The PDK used here is IHP SG13G2 with a modified .lib file: the timing, capacitance and power values were changed, while the .lef, .gds and wire RC files are unchanged. All results below are for the modified .lib, and differ from what the original PDK gives.

<file path="config.mk">
export PLATFORM = ihp-sg13g2
export DESIGN_NAME = rng_arbiter
export DESIGN_NICKNAME = d
export VERILOG_FILES = /design/src/rtl/rng_arbiter.sv
export SDC_FILE = /design/constraint.sdc
export NUM_CORES = 1
export LEC_CHECK = 0
export BUFFER_PORTS_ARGS = -buffer_cell sg13g2_buf_2
export CORE_MARGIN = 17
export CORE_UTILIZATION = 50
export CTS_CLUSTER_DIAMETER = 200
export DETAILED_ROUTE_END_ITERATION = 7
export LIB_FILES = /design/modified/sg13g2_stdcell_typ_1p20V_25C.lib
export PLACE_DENSITY = 0.73
export SYNTH_ARGS = -nofsm -noshare
export SYNTH_HDL_FRONTEND = slang
export SYNTH_SLANG_ARGS = --single-unit
export TNS_END_PERCENT = 5
</file>
<file path="constraint.sdc">
create_clock -name clk -period 3.3 [get_ports clk]
set_input_delay 0.33 -clock clk [delete_from_list [all_inputs] [get_ports clk]]
set_output_delay 0.33 -clock clk [all_outputs]
set_load 0.02 [all_outputs]
</file>
<file path="src/rtl/rng_arbiter.sv">
// rtl/rng_arbiter.sv - prefetch FIFO and round-robin sharing of one MT19937 generator
module rng_arbiter #(
    parameter int NUM_REQ = 4,
    parameter int DEPTH   = 8,
    parameter int AW      = $clog2(DEPTH)
) (
    input  logic               clk,
    input  logic               rst,
    output logic               rng_start,
    input  logic               rng_valid,
    input  logic [31:0]        rng_data,
    input  logic [NUM_REQ-1:0] req,
    output logic [NUM_REQ-1:0] gnt,
    output logic [31:0]        rand_out,
    output logic               rand_valid,
    output logic [AW:0]        fill
);

    localparam int          RW   = (NUM_REQ > 1) ? $clog2(NUM_REQ) : 1;
    localparam logic [AW:0] FULL = (AW+1)'(DEPTH);

    typedef enum logic {
        ST_WAIT  = 1'b0,
        ST_BLANK = 1'b1
    } fetch_e;

    fetch_e             state_q;
    logic [31:0]        mem_q [DEPTH];
    logic [AW-1:0]      wr_ptr_q;
    logic [AW-1:0]      rd_ptr_q;
    logic [AW:0]        fill_q;
    logic [AW:0]        fill_d;
    logic [RW-1:0]      rr_q;
    logic [RW-1:0]      rr_d;
    logic [RW-1:0]      gidx_d;
    logic [RW-1:0]      cand;
    logic [NUM_REQ-1:0] gnt_q;
    logic [NUM_REQ-1:0] gnt_d;
    logic [31:0]        rand_out_q;
    logic               rand_valid_q;
    logic               rng_start_q;
    logic               found_d;
    logic               push_d;
    logic               pop_d;
    int                 scan_idx;

    // Round-robin scan starting at rr_q; grant only against occupancy before any same-edge push.
    always_comb begin
        found_d  = 1'b0;
        gidx_d   = '0;
        cand     = '0;
        scan_idx = 0;
        for (int i = 0; i < NUM_REQ; i++) begin
            scan_idx = int'(rr_q) + i;
            if (scan_idx >= NUM_REQ) begin
                scan_idx = scan_idx - NUM_REQ;
            end
            cand = RW'(scan_idx);
            if (!found_d && req[cand]) begin
                found_d = 1'b1;
                gidx_d  = cand;
            end
        end

        pop_d = found_d && (fill_q != '0);

        gnt_d = '0;
        if (pop_d) begin
            gnt_d[gidx_d] = 1'b1;
        end

        rr_d = rr_q;
        if (pop_d) begin
            rr_d = (gidx_d == RW'(NUM_REQ - 1)) ? '0 : gidx_d + 1'b1;
        end

        // A full FIFO leaves the word parked in the generator with valid still high.
        push_d = (state_q == ST_WAIT) && rng_valid && (fill_q != FULL);

        fill_d = fill_q;
        if (push_d && !pop_d) begin
            fill_d = fill_q + 1'b1;
        end else if (!push_d && pop_d) begin
            fill_d = fill_q - 1'b1;
        end
    end

    always_ff @(posedge clk) begin
        if (push_d) begin
            mem_q[wr_ptr_q] <= rng_data;
        end
    end

    always_ff @(posedge clk or posedge rst) begin
        if (rst) begin
            state_q      <= ST_WAIT;
            wr_ptr_q     <= '0;
            rd_ptr_q     <= '0;
            fill_q       <= '0;
            rr_q         <= '0;
            gnt_q        <= '0;
            rand_out_q   <= '0;
            rand_valid_q <= 1'b0;
            rng_start_q  <= 1'b0;
        end else begin
            // BLANK covers the edge where the generator still shows the old valid.
            case (state_q)
                ST_WAIT:  state_q <= push_d ? ST_BLANK : ST_WAIT;
                ST_BLANK: state_q <= ST_WAIT;
                default:  state_q <= ST_WAIT;
            endcase
            rng_start_q <= push_d;
            if (push_d) begin
                wr_ptr_q <= wr_ptr_q + 1'b1;
            end
            if (pop_d) begin
                rd_ptr_q   <= rd_ptr_q + 1'b1;
                rand_out_q <= mem_q[rd_ptr_q];
            end
            fill_q       <= fill_d;
            rr_q         <= rr_d;
            gnt_q        <= gnt_d;
            rand_valid_q <= pop_d;
        end
    end

    assign rng_start  = rng_start_q;
    assign gnt        = gnt_q;
    assign rand_out   = rand_out_q;
    assign rand_valid = rand_valid_q;
    assign fill       = fill_q;

endmodule
</file>
<file path="ihp-sg13g2_excerpts/config.mk">
# Excerpt of ihp-sg13g2/config.mk
# The design's config.mk overrides what is set with ?=.
export DONT_USE_CELLS += \
sg13g2_lgcp_1 \
sg13g2_sighold \
sg13g2_slgcp_1 \
sg13g2_dfrbp_2
export IO_PLACER_V ?= Metal2
export IO_PLACER_H ?= Metal3
export CORE_MARGIN ?= 17.5
export PLACE_DENSITY ?= 0.65
export MIN_ROUTING_LAYER    ?= Metal2
export MAX_ROUTING_LAYER    ?= Metal5
</file>
<file path="ihp-sg13g2_excerpts/tech.lef">
# Excerpt of ihp-sg13g2/lef/sg13g2_tech.lef
LAYER Metal2
  TYPE ROUTING ;
  DIRECTION VERTICAL ;
  PITCH 0.48 ;
  WIDTH 0.20 ;
END Metal2
LAYER Metal3
  TYPE ROUTING ;
  DIRECTION HORIZONTAL ;
  PITCH 0.42 ;
  WIDTH 0.20 ;
END Metal3
LAYER Metal4
  TYPE ROUTING ;
  DIRECTION VERTICAL ;
  PITCH 0.48 ;
  WIDTH 0.20 ;
END Metal4
LAYER Metal5
  TYPE ROUTING ;
  DIRECTION HORIZONTAL ;
  PITCH 0.42 ;
  WIDTH 0.20 ;
END Metal5
# Excerpt of ihp-sg13g2/lef/sg13g2_stdcell.lef
SITE CoreSite
  CLASS CORE ;
  SIZE 0.48 BY 3.78 ;
END CoreSite
</file>
<file path="ihp-sg13g2_excerpts/setRC.tcl">
# Excerpt of ihp-sg13g2/setRC.tcl
# kohm/um and pF/um, for estimates until the routed wires are extracted.
set_layer_rc -layer Metal2 -resistance 2.53519E-03 -capacitance 1.69121E-04
set_layer_rc -layer Metal3 -resistance 1.54329E-03 -capacitance 1.82832E-04
set_layer_rc -layer Metal4 -resistance 6.31424E-04 -capacitance 1.66454E-04
set_layer_rc -layer Metal5 -resistance 6.84051E-04 -capacitance 8.57431E-05
set_wire_rc -signal -resistance 2.07259E-03 -capacitance 1.73072E-04
set_wire_rc -clock -resistance 2.48603E-03 -capacitance 1.44812E-04
</file>
<file path="ihp-sg13g2_excerpts/modified/cells.lib">
/* modified .lib: these are not the original PDK's values */
/* An excerpt, not the whole library; the values are the modified ones that the flow read. Cells:
   for some kinds of gate, the type with the most total area after synthesis of the first run. Some
   cells of the worst setup path after layout of the first run are included. Delay tables are given
   for some arcs of that path, cut to the rows and columns near its slews and loads. Where several
   tables fit an arc's edges, the slowest sets its delay; tables that set no delay on this path are
   left out. Further tables are examples, with their first few index points only. Everything else is
   left out. */
/* /design/modified/sg13g2_stdcell_typ_1p20V_25C.lib (modified) */
library (sg13g2_stdcell_typ_1p20V_25C) {
  delay_model : table_lookup;
  capacitive_load_unit (1,pf);
  leakage_power_unit : "1pW";
  time_unit : "1ns";
  voltage_unit : "1V";
  nom_voltage : 1.2;
  power_lut_template (POWER_7x7ds1) {
    variable_1 : input_transition_time;
    variable_2 : total_output_net_capacitance;
  }
  lu_table_template (TIMING_DELAY_7x7ds1) {
    variable_1 : input_net_transition;
    variable_2 : total_output_net_capacitance;
  }
  power_lut_template (passive_POWER_7x1ds1) {
    variable_1 : input_transition_time;
  }
  cell (sg13g2_a21oi_1) {
    area : 9.072;
    cell_leakage_power : 119.056;
    pin (Y) {
      direction : "output";
      function : "!((A1*A2)+B1)";
      internal_power () {
        related_pin : "B1";
        rise_power (POWER_7x7ds1) {
          index_1 ("0.0186, 0.0966");
          index_2 ("0.001, 0.0234, 0.039");
          values ( \
            "0.00255754, 0.00306783, 0.00302076", \
            "0.00248975, 0.00278401, 0.00283879" \
          );
        }
      }
    }
    pin (A1) {
      direction : "input";
      capacitance : 0.00256183;
    }
    pin (A2) {
      direction : "input";
      capacitance : 0.00259207;
    }
    pin (B1) {
      direction : "input";
      capacitance : 0.00244655;
    }
  }
  cell (sg13g2_a21oi_2) {
    area : 14.5152;
    pin (Y) {
      direction : "output";
      function : "!((A1*A2)+B1)";
      timing () {
        related_pin : "A2";
        timing_sense : negative_unate;
        timing_type : combinational;
        cell_rise (TIMING_DELAY_7x7ds1) {
          index_1 ("0.0966, 0.174");
          index_2 ("0.0468, 0.078");
          values ( \
            "0.299833, 0.423759", \
            "0.337967, 0.46316" \
          );
        }
      }
    }
    pin (A1) {
      direction : "input";
      capacitance : 0.00494108;
    }
    pin (A2) {
      direction : "input";
      capacitance : 0.00516824;
    }
    pin (B1) {
      direction : "input";
      capacitance : 0.00479409;
    }
  }
  cell (sg13g2_and2_1) {
    area : 9.072;
    cell_leakage_power : 85.3182;
    pin (X) {
      direction : "output";
      function : "(A*B)";
      timing () {
        related_pin : "A";
        timing_sense : positive_unate;
        timing_type : combinational;
        cell_rise (TIMING_DELAY_7x7ds1) {
          index_1 ("0.0186, 0.0966");
          index_2 ("0.001, 0.0234, 0.039");
          values ( \
            "0.0596677, 0.121574, 0.160907", \
            "0.0886385, 0.151421, 0.190685" \
          );
        }
      }
    }
    pin (A) {
      direction : "input";
      capacitance : 0.00264426;
    }
    pin (B) {
      direction : "input";
      capacitance : 0.00263756;
    }
  }
  cell (sg13g2_buf_1) {
    area : 7.2576;
    pin (X) {
      direction : "output";
      function : "A";
      timing () {
        related_pin : "A";
        timing_sense : positive_unate;
        timing_type : combinational;
        cell_fall (TIMING_DELAY_7x7ds1) {
          index_1 ("0.3294, 0.6408, 1.263");
          index_2 ("0.039, 0.0648");
          values ( \
            "0.282349, 0.353267", \
            "0.334892, 0.405642", \
            "0.404888, 0.476102" \
          );
        }
      }
    }
    pin (A) {
      direction : "input";
      capacitance : 0.00239919;
    }
  }
  cell (sg13g2_buf_16) {
    area : 45.36;
    cell_leakage_power : 900.504;
    pin (X) {
      direction : "output";
      function : "A";
    }
    pin (A) {
      direction : "input";
      capacitance : 0.0180729;
    }
  }
  cell (sg13g2_dfrbpq_1) {
    area : 48.9888;
    cell_leakage_power : 633.04;
    pin (Q) {
      direction : "output";
      function : "IQ";
      timing () {
        related_pin : "CLK";
        timing_sense : non_unate;
        timing_type : rising_edge;
        cell_rise (TIMING_DELAY_7x7ds1) {
          index_1 ("0.0186, 0.0966");
          index_2 ("0.001, 0.0234, 0.039, 0.0648");
          values ( \
            "0.27042, 0.383292, 0.458229, 0.582564", \
            "0.335418, 0.449284, 0.524422, 0.648138" \
          );
        }
      }
    }
    pin (CLK) {
      direction : "input";
      capacitance : 0.00216035;
      internal_power () {
        rise_power (passive_POWER_7x1ds1) {
          index_1 ("0.0186, 0.0966, 0.174");
          values ( \
            "0.0142504, 0.013752, 0.0137861" \
          );
        }
      }
    }
    pin (D) {
      direction : "input";
      capacitance : 0.0011073;
    }
    pin (RESET_B) {
      direction : "input";
      capacitance : 0.00396759;
    }
    ff (IQ,IQN) {
      clear : "RESET_B'";
      clocked_on : "CLK";
      next_state : "D";
    }
  }
  cell (sg13g2_inv_1) {
    area : 5.4432;
    cell_leakage_power : 58.593;
    pin (Y) {
      direction : "output";
      function : "!(A)";
      timing () {
        related_pin : "A";
        timing_sense : negative_unate;
        timing_type : combinational;
        cell_rise (TIMING_DELAY_7x7ds1) {
          index_1 ("0.0186, 0.0966");
          index_2 ("0.001, 0.0234");
          values ( \
            "0.0316696, 0.130741", \
            "0.0613434, 0.196164" \
          );
        }
      }
    }
    pin (A) {
      direction : "input";
      capacitance : 0.00346961;
    }
  }
  cell (sg13g2_mux2_1) {
    area : 18.144;
    cell_leakage_power : 216.778;
    pin (X) {
      direction : "output";
      function : "(!S*A0)+(S*A1)";
      timing () {
        related_pin : "S";
        timing_sense : negative_unate;
        timing_type : combinational;
        when : "(A0 * !A1)";
        cell_rise (TIMING_DELAY_7x7ds1) {
          index_1 ("0.174, 0.3294");
          index_2 ("0.001, 0.0234, 0.039");
          values ( \
            "0.211966, 0.298616, 0.353139", \
            "0.24871, 0.33544, 0.39004" \
          );
        }
      }
      internal_power () {
        related_pin : "S";
        rise_power (POWER_7x7ds1) {
          index_1 ("0.0186, 0.0966, 0.174");
          index_2 ("0.001, 0.0234");
          values ( \
            "0.0119813, 0.0124837", \
            "0.0118608, 0.0123377", \
            "0.0118196, 0.012203" \
          );
        }
      }
    }
    pin (A0) {
      direction : "input";
      capacitance : 0.00236347;
    }
    pin (A1) {
      direction : "input";
      capacitance : 0.00245192;
    }
    pin (S) {
      direction : "input";
      capacitance : 0.00429276;
    }
  }
  cell (sg13g2_nand3_1) {
    area : 9.072;
    cell_leakage_power : 92.4159;
    pin (Y) {
      direction : "output";
      function : "!(A*B*C)";
      timing () {
        related_pin : "C";
        timing_sense : negative_unate;
        timing_type : combinational;
        cell_fall (TIMING_DELAY_7x7ds1) {
          index_1 ("0.0966, 0.174");
          index_2 ("0.039, 0.0648, 0.108");
          values ( \
            "0.307675, 0.456995, 0.706689", \
            "0.334497, 0.484148, 0.733978" \
          );
        }
      }
    }
    pin (A) {
      direction : "input";
      capacitance : 0.00334053;
    }
    pin (B) {
      direction : "input";
      capacitance : 0.00349101;
    }
    pin (C) {
      direction : "input";
      capacitance : 0.00345584;
    }
  }
  cell (sg13g2_nor2b_1) {
    area : 9.072;
    cell_leakage_power : 98.9961;
    pin (Y) {
      direction : "output";
      function : "!(A+!B_N)";
    }
    pin (A) {
      direction : "input";
      capacitance : 0.00283578;
    }
    pin (B_N) {
      direction : "input";
      capacitance : 0.00219795;
    }
  }
  cell (sg13g2_nor3_2) {
    area : 16.3296;
    pin (Y) {
      direction : "output";
      function : "!(A+B+C)";
      timing () {
        related_pin : "B";
        timing_sense : negative_unate;
        timing_type : combinational;
        cell_fall (TIMING_DELAY_7x7ds1) {
          index_1 ("0.0966, 0.174, 0.3294");
          index_2 ("0.001, 0.0468");
          values ( \
            "0.0895911, 0.212786", \
            "0.115083, 0.273266", \
            "0.149047, 0.36465" \
          );
        }
      }
    }
    pin (A) {
      direction : "input";
      capacitance : 0.0055869;
    }
    pin (B) {
      direction : "input";
      capacitance : 0.00557925;
    }
    pin (C) {
      direction : "input";
      capacitance : 0.00540469;
    }
  }
  cell (sg13g2_o21ai_1) {
    area : 9.072;
    cell_leakage_power : 89.9144;
    pin (Y) {
      direction : "output";
      function : "!((A1+A2)*B1)";
      timing () {
        related_pin : "A1";
        timing_sense : negative_unate;
        timing_type : combinational;
        cell_rise (TIMING_DELAY_7x7ds1) {
          index_1 ("0.0186, 0.0966, 0.174");
          index_2 ("0.001, 0.0234");
          values ( \
            "0.106278, 0.355567", \
            "0.151604, 0.407091", \
            "0.181076, 0.451186" \
          );
        }
      }
    }
    pin (A1) {
      direction : "input";
      capacitance : 0.00262981;
    }
    pin (A2) {
      direction : "input";
      capacitance : 0.00260567;
    }
    pin (B1) {
      direction : "input";
      capacitance : 0.00250351;
    }
  }
  cell (sg13g2_or4_1) {
    area : 14.5152;
    cell_leakage_power : 130.314;
    pin (X) {
      direction : "output";
      function : "(A+B+C+D)";
      timing () {
        related_pin : "A";
        timing_sense : positive_unate;
        timing_type : combinational;
        cell_rise (TIMING_DELAY_7x7ds1) {
          index_1 ("0.0186, 0.0966");
          index_2 ("0.001, 0.0234, 0.039");
          values ( \
            "0.0844375, 0.171489, 0.22672", \
            "0.138288, 0.225148, 0.280397" \
          );
        }
      }
    }
    pin (A) {
      direction : "input";
      capacitance : 0.00305366;
    }
    pin (B) {
      direction : "input";
      capacitance : 0.00294664;
    }
    pin (C) {
      direction : "input";
      capacitance : 0.00290798;
    }
    pin (D) {
      direction : "input";
      capacitance : 0.0028111;
    }
  }
  cell (sg13g2_tiehi) {
    area : 7.2576;
    cell_leakage_power : 42.3883;
    pin (L_HI) {
      direction : "output";
      function : "1";
    }
  }
  cell (sg13g2_xnor2_1) {
    area : 14.5152;
    cell_leakage_power : 200.61;
    pin (Y) {
      direction : "output";
      function : "!(A^B)";
      timing () {
        related_pin : "A";
        timing_sense : non_unate;
        timing_type : combinational;
        cell_rise (TIMING_DELAY_7x7ds1) {
          index_1 ("0.0186, 0.0966, 0.174");
          index_2 ("0.001, 0.0234, 0.039");
          values ( \
            "0.0576599, 0.1976, 0.292928", \
            "0.0868541, 0.231698, 0.327412", \
            "0.10499, 0.261149, 0.35769" \
          );
        }
      }
    }
    pin (A) {
      direction : "input";
      capacitance : 0.00556557;
    }
    pin (B) {
      direction : "input";
      capacitance : 0.00503743;
    }
  }
}
</file>
# results with the modified .lib
# Cells and area after synthesis of the first run, for the excerpt's cell types
# synth_cell_usage
lib_cell	count	area_um2
dfrbpq_1	306	14990.6
mux2_1	257	4663.0
a21oi_1	72	653.2
buf_16	13	589.7
buf_1	44	319.3
nor2b_1	33	299.4
xnor2_1	7	101.6
nand3_1	9	81.6
nor3_2	3	49.0
inv_1	8	43.5
or4_1	2	29.0
o21ai_1	3	27.2
and2_1	2	18.1
a21oi_2	1	14.5
tiehi	1	7.3
other types (19)	177	3755.8
total	938	25642.9

# Slew, load and delay along the final worst setup path of the first run
# Extracted parasitics: loads include the wires, and delays are computed at the effective capacitance, not at the whole load.
# layout_path_start
kind	register to register
launch_clock_arrival_ns	0.3972
# layout_arcs
lib_cell	arc	edge_in_out	input_wire_delay_ns	in_slew_ns	load_cap_pF	arc_delay_ns
dfrbpq_1	CLK->Q	rise->rise	0.0000	0.0300	0.0381	0.4636
nor3_2	B->Y	rise->fall	0.0002	0.2761	0.0085	0.1693
a21oi_2	A2->Y	fall->rise	0.0001	0.1169	0.0515	0.3278
nor2b_2	B_N->Y	rise->rise	0.0014	0.3188	0.0110	0.3490
nand3_1	C->Y	rise->fall	0.0000	0.1469	0.0452	0.3604
buf_1	A->X	fall->fall	0.0005	0.3840	0.0642	0.3598
mux2_1	S->X	fall->rise	0.0015	0.2509	0.0041	0.2421
# layout_capture
t_arrival_ns	2.6730
t_required_ns	3.4876
slack_ns	0.8145

# results with the modified .lib
==> flow_summary.json, run 1 <==
{
  "run_status": "complete, no violations",
  "critPathKind": "reg -> reg",
  "clock_path_buffers": 3,
  "die_w_um": 260,
  "cts_root_buffer": "buf_8",
  "period_needed_ps": 2490,
  "grt_overflow": 0,
  "drv_cap": 0,
  "cts_tree": "done",
  "fin_worst_skew_ps": 9.54,
  "power_frac_comb_pct": 24.9,
  "ios": 81,
  "p_sw_share_pct": 16.8,
  "wl_um": 38800,
  "cts_setup_buffers": 0,
  "grt_pass1_vias": 8471,
  "fin_util_pct": 58.0,
  "drtPass1Iterations": 4,
  "finalWeightedCongestion": 0.487,
  "p_leak_nw": 1220,
  "drc": 0,
  "crit_path_start_kind": "flop",
  "drt-wirelength-per-cell_um": 29.7,
  "synth_cell_types": 34,
  "synth_seq_cells": 306,
  "crit_arrival_ps": 2670,
  "setup_viol": 0,
  "layout_worst_path_cycle_share_pct": 75.3,
  "hold_class": "in -> reg",
  "die_height_um": 260,
  "hold_viol": 0,
  "clk_pin_slew_ps": 30,
  "fin_setup_tns_ps": 0,
  "globalRouteTotalUtil_pct": 7.49,
  "ys_top_cells_by_area": "dfrbpq_1 58%, mux2_1 18%, mux4_1 9.5%, a21oi_1 2.5%, buf_16 2.3%",
  "n_tap_cell": 0,
  "ant_nets": 0,
  "cts_buffers": 48,
  "synth_most_common_cell": "dfrbpq_1",
  "vias_per_cell": 5.76,
  "cp_max_fo": 8,
  "cts_resized": 0,
  "synthTopCellsByCount": "306 x dfrbpq_1, 257 x mux2_1, 72 x a21oi_1, 64 x mux4_1, 44 x buf_1",
  "hpwl_um": 28500,
  "pwr-share-seq_pct": 58.8,
  "syn_inst": 938,
  "synthesis.area_um2": 25600,
  "clock_latency_ps": 400,
  "grt_max_degree": 9,
  "cts_hold_buffers": 0,
  "drtIter0Drc": 296,
  "rows": 59,
  "fin_nets": 1346,
  "required_ps": 3490,
  "syn2layout_area_growth_pct": 14.1,
  "core-area_um2": 50400,
  "syn_avg_cell_area_um2": 27.3,
  "synth_top_cell_by_area": "dfrbpq_1",
  "initial_core_util_pct": 50.9,
  "yosysWarnings": 1,
  "clock-sinks": 306,
  "num_vias": 7523,
  "fmax_mhz": 402,
  "antenna_found_initial": 0,
  "port_buffers": 80,
  "peakVddDrop_v": 0.00602,
  "n_antenna_cell": 0,
  "cts_max_level": 3,
  "slew_headroom_pct": 79.1,
  "report.final.slew_viol_count": 0,
  "p_switching_mw": 2.95,
  "dieArea_um2": 67800,
  "worst_pin_slew_ps": 524,
  "ys.flop_type": "dfrbpq_1",
  "power_density_nw_per_um2": 602,
  "synth_top_cell_area_share_pct": 58.5,
  "drive_gt1_share_pct": 11.1,
  "endpoint_kind": "flop",
  "p_clk_share_pct": 16.3,
  "drv_fanout": 0,
  "grt_pass1_wl_um": 60100,
  "power.internal_mw": 14.6,
  "rsz0062_at_grt": "false",
  "yosysSeqAreaShare_pct": 58.5
}
per-layer routing:
layer   track usage, %  routed length (µm)
Metal5               0                   0
Metal4               0                 325
Metal3            12.8               18000
Metal2            17.6               20400
path summary, 6_finish.rpt:
check | start | to | slack [ps] | depth (start not counted)
worst min-delay path | rng_data[13] | mem_q[3][13] | 260 | 2
min in group asynchronous | rst | gnt[3] | 580 | 2
worst min register to register | mem_q[4][24] | mem_q[4][24] | 500 | 1
worst max register to register | fill[1] | mem_q[4][6] | 810 | 6
max in group asynchronous | rst | rand_out[9] | 2020 | 4
worst max-delay path | fill[1] | mem_q[4][6] | 810 | 6
power by group through the flow:
| stage | Sequential [mW] | Combinational, mW | Clock [mW] |
|---|---|---|---|
| floorplan | 10.3 | 3.74 | 0 |
| global placement | 10.4 | 4.32 | 0 |
| detailed placement | 10.4 | 4.39 | 0 |
| CTS | 10.4 | 4.43 | 2.90 |
| global route | 10.5 | 4.72 | 3.02 |
| finish | 10.4 | 4.38 | 2.87 |
metrics by stage:
stage	setup slack [ps]	power, mW	area (µm²)	hold slack (ps)	cells
6_report	815	17.6	29300	258	1307
5_1_grt	591	18.2	29300	226	1307
4_1_cts	776	17.7	29300	231	1307
3_5_place_dp	801	14.8	27200	492	1257
3_3_place_gp	911	14.7	27200	490	1257
2_1_floorplan	1390	14.0	27500	473	1193
final cells by class:
class	instances	area (µm²)
tie	256	1860
clock buffer	49	2030
clock inverter	1	10.9
timing repair buffer	167	1380
fill	2434	21200
inverter	8	43.5
sequential	306	15000
multi-input combinational	520	8940
cell usage in the layout (no fill, tap or decap), types with 9 or more instances in the layout:
master and instances:
nand3_1 9, mux4_1 64, mux2_1 257, a21oi_1 72, buf_8 10, dfrbpq_1 306
buf_1 81, nor2_1 41, buf_16 40, tiehi 256, buf_2 85, nor2b_1 33
worst max-delay path, cell delays in order (launching register included):
cell	delay, ps
dfrbpq_1	460
nor3_2	170
a21oi_2	330
nor2b_2	350
nand3_1	360
buf_1	360
mux2_1	240
cells by family (layout without fill, tap and decap cells):
logic type / Yosys count / after routing / synth area share (%)
mux: 321 / 321 / 27.7
other cells: 1 / 256 / 0.0283
flops: 306 / 306 / 58.5
simple gates: 112 / 112 / 3.86
compound gates: 77 / 77 / 2.75
xor+xnor: 10 / 10 / 0.566
buf+inv: 111 / 225 / 6.64
state kept, by name (all words and copies together), names as in the netlist:
register    cells
wr_ptr_q        3
rd_ptr_q        3
fill            4
rand_valid      1
rr_q            2
rng_start       1
mem_q         256
gnt             4
rand_out       32
Power figures use the tool's default switching activity.
==> run 2, diff against run 1 <==
--- a/config.mk
+++ b/config.mk
@@ -5,13 +5,14 @@
 export SDC_FILE = /design/constraint.sdc
 export NUM_CORES = 1
 export LEC_CHECK = 0
+export ABC_AREA = 1
 export BUFFER_PORTS_ARGS = -buffer_cell sg13g2_buf_2
 export CORE_MARGIN = 17
 export CORE_UTILIZATION = 50
 export CTS_CLUSTER_DIAMETER = 200
 export DETAILED_ROUTE_END_ITERATION = 7
 export LIB_FILES = /design/modified/sg13g2_stdcell_typ_1p20V_25C.lib
-export PLACE_DENSITY = 0.73
+export PLACE_DENSITY = 0.76
 export SYNTH_ARGS = -nofsm -noshare
 export SYNTH_HDL_FRONTEND = slang
 export SYNTH_SLANG_ARGS = --single-unit
==> constraint.sdc (replaced) <==
create_clock -name clk -period 2.25 [get_ports clk]
set_input_delay 0.225 -clock clk [delete_from_list [all_inputs] [get_ports clk]]
set_output_delay 0.225 -clock clk [all_outputs]
set_load 0.02 [all_outputs]
# results with the modified .lib
==> run 2 against run 1 <==
Compared with the run above: first-iteration DRC count up 100%; critical path depth increased by 2; wire length rose by 27%; sequential share of layout area shrank 2.5 points; setup slack worse by 600 ps; register-to-register slack lost 600 ps; clock-buffer cell count unchanged; maximum frequency is 22% higher; utilization up 2.7 points; via count up 53%; design area increased by 5.0%; critical endpoint is now mem_q[4][27]; highest routed layer is now Metal5.
==> flow_summary.json, run 2 <==
{
  "largest_register_ffs": 256,
  "fin_setup_tns_ps": 0,
  "globalRouteTotalUtil_pct": 9.39,
  "hold_viol": 0,
  "grt-busiest-layer": "Metal2",
  "cts_buffers": 48,
  "grt_max_degree": 9,
  "cts_resized": 0,
  "synthTopCellsByCount": "374 x nand2_1, 306 x dfrbpq_1, 293 x o21ai_1, 137 x nand3_1, 128 x nand2b_1",
  "ys_top_cells_by_area": "dfrbpq_1 58%, nand2_1 10%, o21ai_1 10%, nand3_1 4.8%, nand2b_1 4.5%",
  "clock-sinks": 306,
  "num_vias": 11528,
  "period_needed_ps": 2040,
  "min-delay-start": "rng_data[7]",
  "drc": 0,
  "die_height_um": 261,
  "synth_cell_types": 30,
  "timing.rr.start": "fill[1]",
  "syn_avg_cell_area_um2": 16.7,
  "syn2layout_area_growth_pct": 18.8,
  "drtPass1Iterations": 5,
  "crit_path_start": "fill[1]",
  "place_ws_ps": 187,
  "synthesis.area_um2": 25900,
  "synth_most_common_cell": "nand2_1",
  "setup_viol": 0,
  "core-area_um2": 50600,
  "n_antenna_cell": 0,
  "required_ps": 2380,
  "drt-wirelength-per-cell_um": 24.4,
  "clock_latency_ps": 400,
  "peakVddDrop_v": 0.0337,
  "rsz0062_at_grt": "false",
  "fin_worst_skew_ps": 8.91,
  "initial_core_util_pct": 51.1,
  "crit_path_start_kind": "flop",
  "mostFrequentLayoutCells": "374 x nand2_1, 306 x dfrbpq_1, 293 x o21ai_1",
  "slew_headroom_pct": 85.5,
  "report.final.slew_viol_count": 0,
  "cts_setup_buffers": 0,
  "p_leak_nw": 1140,
  "cts_hold_buffers": 0,
  "synth_top_cell_by_area": "dfrbpq_1",
  "synth_seq_cells": 306,
  "syn_inst": 1552,
  "worst_pin_slew_ps": 364,
  "vias_per_cell": 5.73,
  "drive_gt1_share_pct": 10.3,
  "grt_overflow": 0,
  "fin_ws_ps": 214,
  "layout_worst_path_cycle_share_pct": 90.5,
  "cts_max_level": 3,
  "n_tap_cell": 0,
  "ios": 81,
  "clock_path_buffers": 3,
  "drtIter0Drc": 593,
  "antenna_found_initial": 0,
  "cts_tree": "done",
  "grt_use_metal4_pct": 0.0755,
  "hold_class": "in -> reg",
  "cp_max_fo": 8,
  "clk_pin_slew_ps": 30,
  "ant_nets": 0,
  "cts_root_buffer": "buf_8",
  "finalWeightedCongestion": 0.483,
  "hpwl_um": 37000,
  "die_w_um": 261,
  "critPathKind": "reg -> reg",
  "fmax_mhz": 491,
  "wl_um": 49200,
  "power_density_nw_per_um2": 828,
  "ys.flop_type": "dfrbpq_1",
  "rows": 59,
  "top_register": "mem_q",
  "drv_fanout": 0,
  "grt_pass1_vias": 11756,
  "metal2_usage_pct": 22.7,
  "grt_pass1_wl_um": 77600,
  "synth_top_cell_area_share_pct": 58.0,
  "port_buffers": 80,
  "metal3_usage_pct": 15.5,
  "drv_cap": 0,
  "dieArea_um2": 68300,
  "yosysWarnings": 1,
  "final_common_cell": "nand2_1",
  "crit_arrival_ps": 2160,
  "endpoint_kind": "flop",
  "fin_nets": 2052,
  "run_status": "complete, no violations",
  "yosysSeqAreaShare_pct": 58.0
}
==> run 2: cell types whose count changed after synthesis, moves of 26 or more <==
cell	previous run	this run
nand2_1	5	374
mux4_1	64	0
nand2b_1	4	128
o21ai_1	3	293
inv_1	8	82
mux2_1	257	0
nor2b_1	33	1
nand3_1	9	137
buf_2	15	41
nor2_1	41	4
a21oi_1	72	20
nand4_1	1	41
==> run 2: kinds of logic after synthesis <==
group | after synthesis | share of synthesized area (%)
other | 1 | 0.0281
AOI/OAI and AO/OA | 321 | 11.3
DFF | 306 | 58.0
buffers and inverters | 200 | 7.19
and+or+nand+nor | 716 | 23.0
xor gates and xnor gates | 8 | 0.449
==> run 2: area by class of cell <==
class | count | area [µm²]
clock buffer | 49 | 2030
tie | 256 | 1860
sequential | 306 | 15000
inverter | 91 | 543
multi-input combinational | 1045 | 9000
timing repair buffer | 265 | 2300
fill | 2624 | 19900
clock inverter | 1 | 10.9
==> run 2: path summary, 6_finish.rpt <==
path / endpoint / slack [ps] / depth (start not counted)
setup / recovery: mem_q[4][27] / 210 / 8
hold / removal: mem_q[3][7] / 330 / 3
setup reg to reg: mem_q[4][27] / 210 / 8
hold reg to reg: mem_q[5][8] / 480 / 2
max in group asynchronous: rand_out[29] / 1240 / 4
min in group asynchronous: gnt[3] / 450 / 2
==> run 2: critical path, cell delays in order (launching register included) <==
cell and delay [ps]:
dfrbpq_1 390, inv_2 120, nand4_1 80, nand2_2 100, nor2_2 180, nand3_1 290, buf_2 250, buf_2 180
o21ai_1 170
==> run 2: per-stage QoR <==
stage,total power [mW],hold slack [ps],util (%),cells,area (µm²)
2_1_floorplan,19.3,438,-,1807,27700
3_3_place_gp,20.9,456,56.6,1962,28700
3_5_place_dp,21.2,464,56.6,1963,28700
4_1_cts,25.4,287,60.7,2013,30700
5_1_grt,26.6,328,60.7,2013,30700
6_report,25.4,325,60.7,2013,30700
==> run 2: routing by layer <==
metal,routed length [µm],vias to the layer above
Metal5,37,-
Metal4,1520,4
Metal3,22300,277
Metal2,25400,5208
Metal1,-,6039
==> run 2: where the power goes <==
group          internal, mW  switching, mW
registers              14.0          0.889
logic                  2.81           3.56
clock network          2.77           1.44
==> run 3, diff against run 2 <==
--- a/config.mk
+++ b/config.mk
@@ -7,12 +7,15 @@
 export LEC_CHECK = 0
 export ABC_AREA = 1
 export BUFFER_PORTS_ARGS = -buffer_cell sg13g2_buf_2
+export CELL_PAD_IN_SITES_DETAIL_PLACEMENT = 1
+export CELL_PAD_IN_SITES_GLOBAL_PLACEMENT = 1
 export CORE_MARGIN = 17
-export CORE_UTILIZATION = 50
+export CORE_UTILIZATION = 44
 export CTS_CLUSTER_DIAMETER = 200
 export DETAILED_ROUTE_END_ITERATION = 7
+export GPL_ROUTABILITY_DRIVEN = 0
 export LIB_FILES = /design/modified/sg13g2_stdcell_typ_1p20V_25C.lib
-export PLACE_DENSITY = 0.76
+export PLACE_DENSITY = 0.81
 export SYNTH_ARGS = -nofsm -noshare
 export SYNTH_HDL_FRONTEND = slang
 export SYNTH_SLANG_ARGS = --single-unit
# results with the modified .lib
==> run 3 against run 2 <==
Compared with the run above: hold slack got worse by 50 ps; clock power up 1%; largest cell class unchanged; register-to-register slack lost 90 ps; sequential cell count stayed put; die area grew 12%; non-clock buffer count shrank 2; combinational power up 1%; wire length increased by 12%.
==> flow_summary.json, run 3 (synthesized netlist as in run 2, its figures left out) <==
{
  "drtIter0Drc": 568,
  "critical-path-top-delay-family": "buffers and inverters",
  "peakVddDrop_v": 0.0161,
  "vias_per_cell": 5.75,
  "hold_viol": 0,
  "clk_pin_slew_ps": 30,
  "period_needed_ps": 2120,
  "ios": 81,
  "drive_gt1_share_pct": 9.85,
  "cts_root_buffer": "buf_8",
  "initial_core_util_pct": 44.9,
  "wl_um": 55300,
  "core-area_um2": 57600,
  "required_ps": 2380,
  "grt_pass1_wl_um": 85900,
  "critPathKind": "reg -> reg",
  "clock_path_buffers": 3,
  "critPathSlowestCell": "dfrbpq_1",
  "port_buffers": 80,
  "nFillCells": 3908,
  "num_vias": 11573,
  "worst_pin_slew_ps": 428,
  "clock-sinks": 306,
  "n_tap_cell": 0,
  "final_area_um2": 30600,
  "power_density_nw_per_um2": 836,
  "top_register": "mem_q",
  "final_common_cell": "nand2_1",
  "slew_headroom_pct": 82.9,
  "drt-wirelength-per-cell_um": 27.5,
  "antenna_found_initial": 0,
  "syn2layout_area_growth_pct": 18.3,
  "n_antenna_cell": 0,
  "path_cells": "buf_2 > nand2_1 > nand2_1 > and2_2 > nand2_2 > nand2_2 > inv_4 > buf_8 > buf_1 > buf_1 > o21ai_1",
  "grt_overflow": 0,
  "run_status": "complete, no violations",
  "crit_buf_inv": 5,
  "largest_register_ffs": 256,
  "layout_worst_path_cycle_share_pct": 94.4,
  "crit_arrival_ps": 2250,
  "hpwl_um": 41100,
  "fin_worst_skew_ps": 9.36,
  "globalRouteTotalUtil_pct": 9.44,
  "grt_pass1_vias": 12450,
  "rows": 63,
  "die_w_um": 276,
  "cts_buffers": 48,
  "crit_path_start_kind": "flop",
  "drv_cap": 0,
  "drc": 0,
  "cp_max_fo": 8,
  "cp_slowest_stage_delay_ps": 330,
  "fmax_mhz": 471,
  "dieArea_um2": 76400,
  "cts_max_level": 3,
  "cts_tree": "done",
  "drtPass1Iterations": 4,
  "fin_setup_tns_ps": 0,
  "hold_class": "in -> reg",
  "die_height_um": 276,
  "ant_nets": 0,
  "post_dp_cell_area_um2": 28500,
  "p_leak_nw": 1300,
  "endpoint_kind": "flop",
  "mostFrequentLayoutCells": "374 x nand2_1, 306 x dfrbpq_1, 293 x o21ai_1",
  "drv_fanout": 0,
  "clock_latency_ps": 410,
  "grt_max_degree": 9,
  "setup_viol": 0,
  "rsz0062_at_grt": "true",
  "fin_nets": 2050,
  "report.final.slew_viol_count": 0
}
[run 3: power by group]
part	total, mW	internal (mW)	switching (mW)
combinational	6.43	2.74	3.69
sequential	14.9	14.0	0.926
clock	4.27	2.77	1.49
[run 3: area by class of cell]
class / count / area, µm² / area share, %
clock buffers: 49 / 2030 / 6.62
clock inverters: 1 / 10.9 / 0.0356
inverters: 91 / 544 / 1.78
multi-input cells: 1045 / 9000 / 29.4
flip-flops and latches: 306 / 15000 / 49.0
tie cells: 256 / 1860 / 6.07
repair buffers: 263 / 2160 / 7.07
[run 3: path summary, 6_finish.rpt]
check | startpoint | endpoint | slack (ps) | cells past startpoint
worst max-delay path | rr_q[0] | rand_out[13] | 130 | 11
worst min-delay path | rng_valid | wr_ptr_q[0] | 280 | 4
worst max register to register | rr_q[0] | rand_out[13] | 130 | 11
worst min register to register | mem_q[4][4] | mem_q[4][4] | 480 | 2
max in group asynchronous | rst | rand_out[21] | 1280 | 4
min in group asynchronous | rst | gnt[2] | 450 | 2
[run 3: routing by layer]
metal	GRT usage, %	routed length [µm]	share of wire, %
Metal5	0	0	0
Metal4	0.0225	880	1.6
Metal2	23.9	30500	55
Metal3	14.7	23900	43
[run 3: repair_timing]
item | in CTS | in global routing
hold buffers | 0 | 0
resized for setup | 0 | 5
setup buffers | 0 | 2
setup endpoints to repair | 0 | 18
[run 3: worst reg2reg max path, stage by stage (launching register included)]
cell	delay [ps]
dfrbpq_1	330
buf_2	260
nand2_1	150
nand2_1	80
and2_2	120
nand2_2	60
nand2_2	80
inv_4	110
buf_8	130
buf_1	190
buf_1	160
o21ai_1	180
[run 3: per-stage QoR]
step | hold WS [ps] | setup slack, ps | total power [mW] | utilization, % | cells
2_1_floorplan | 438 | 461 | 19.3 | - | 1807
3_3_place_gp | 454 | 286 | 21.0 | 49.5 | 1959
3_5_place_dp | 464 | 163 | 21.3 | 49.5 | 1959
4_1_cts | 249 | 109 | 25.6 | 53.1 | 2009
5_1_grt | 252 | -29.9 | 26.7 | 53.1 | 2011
6_report | 275 | 127 | 25.6 | 53.1 | 2011
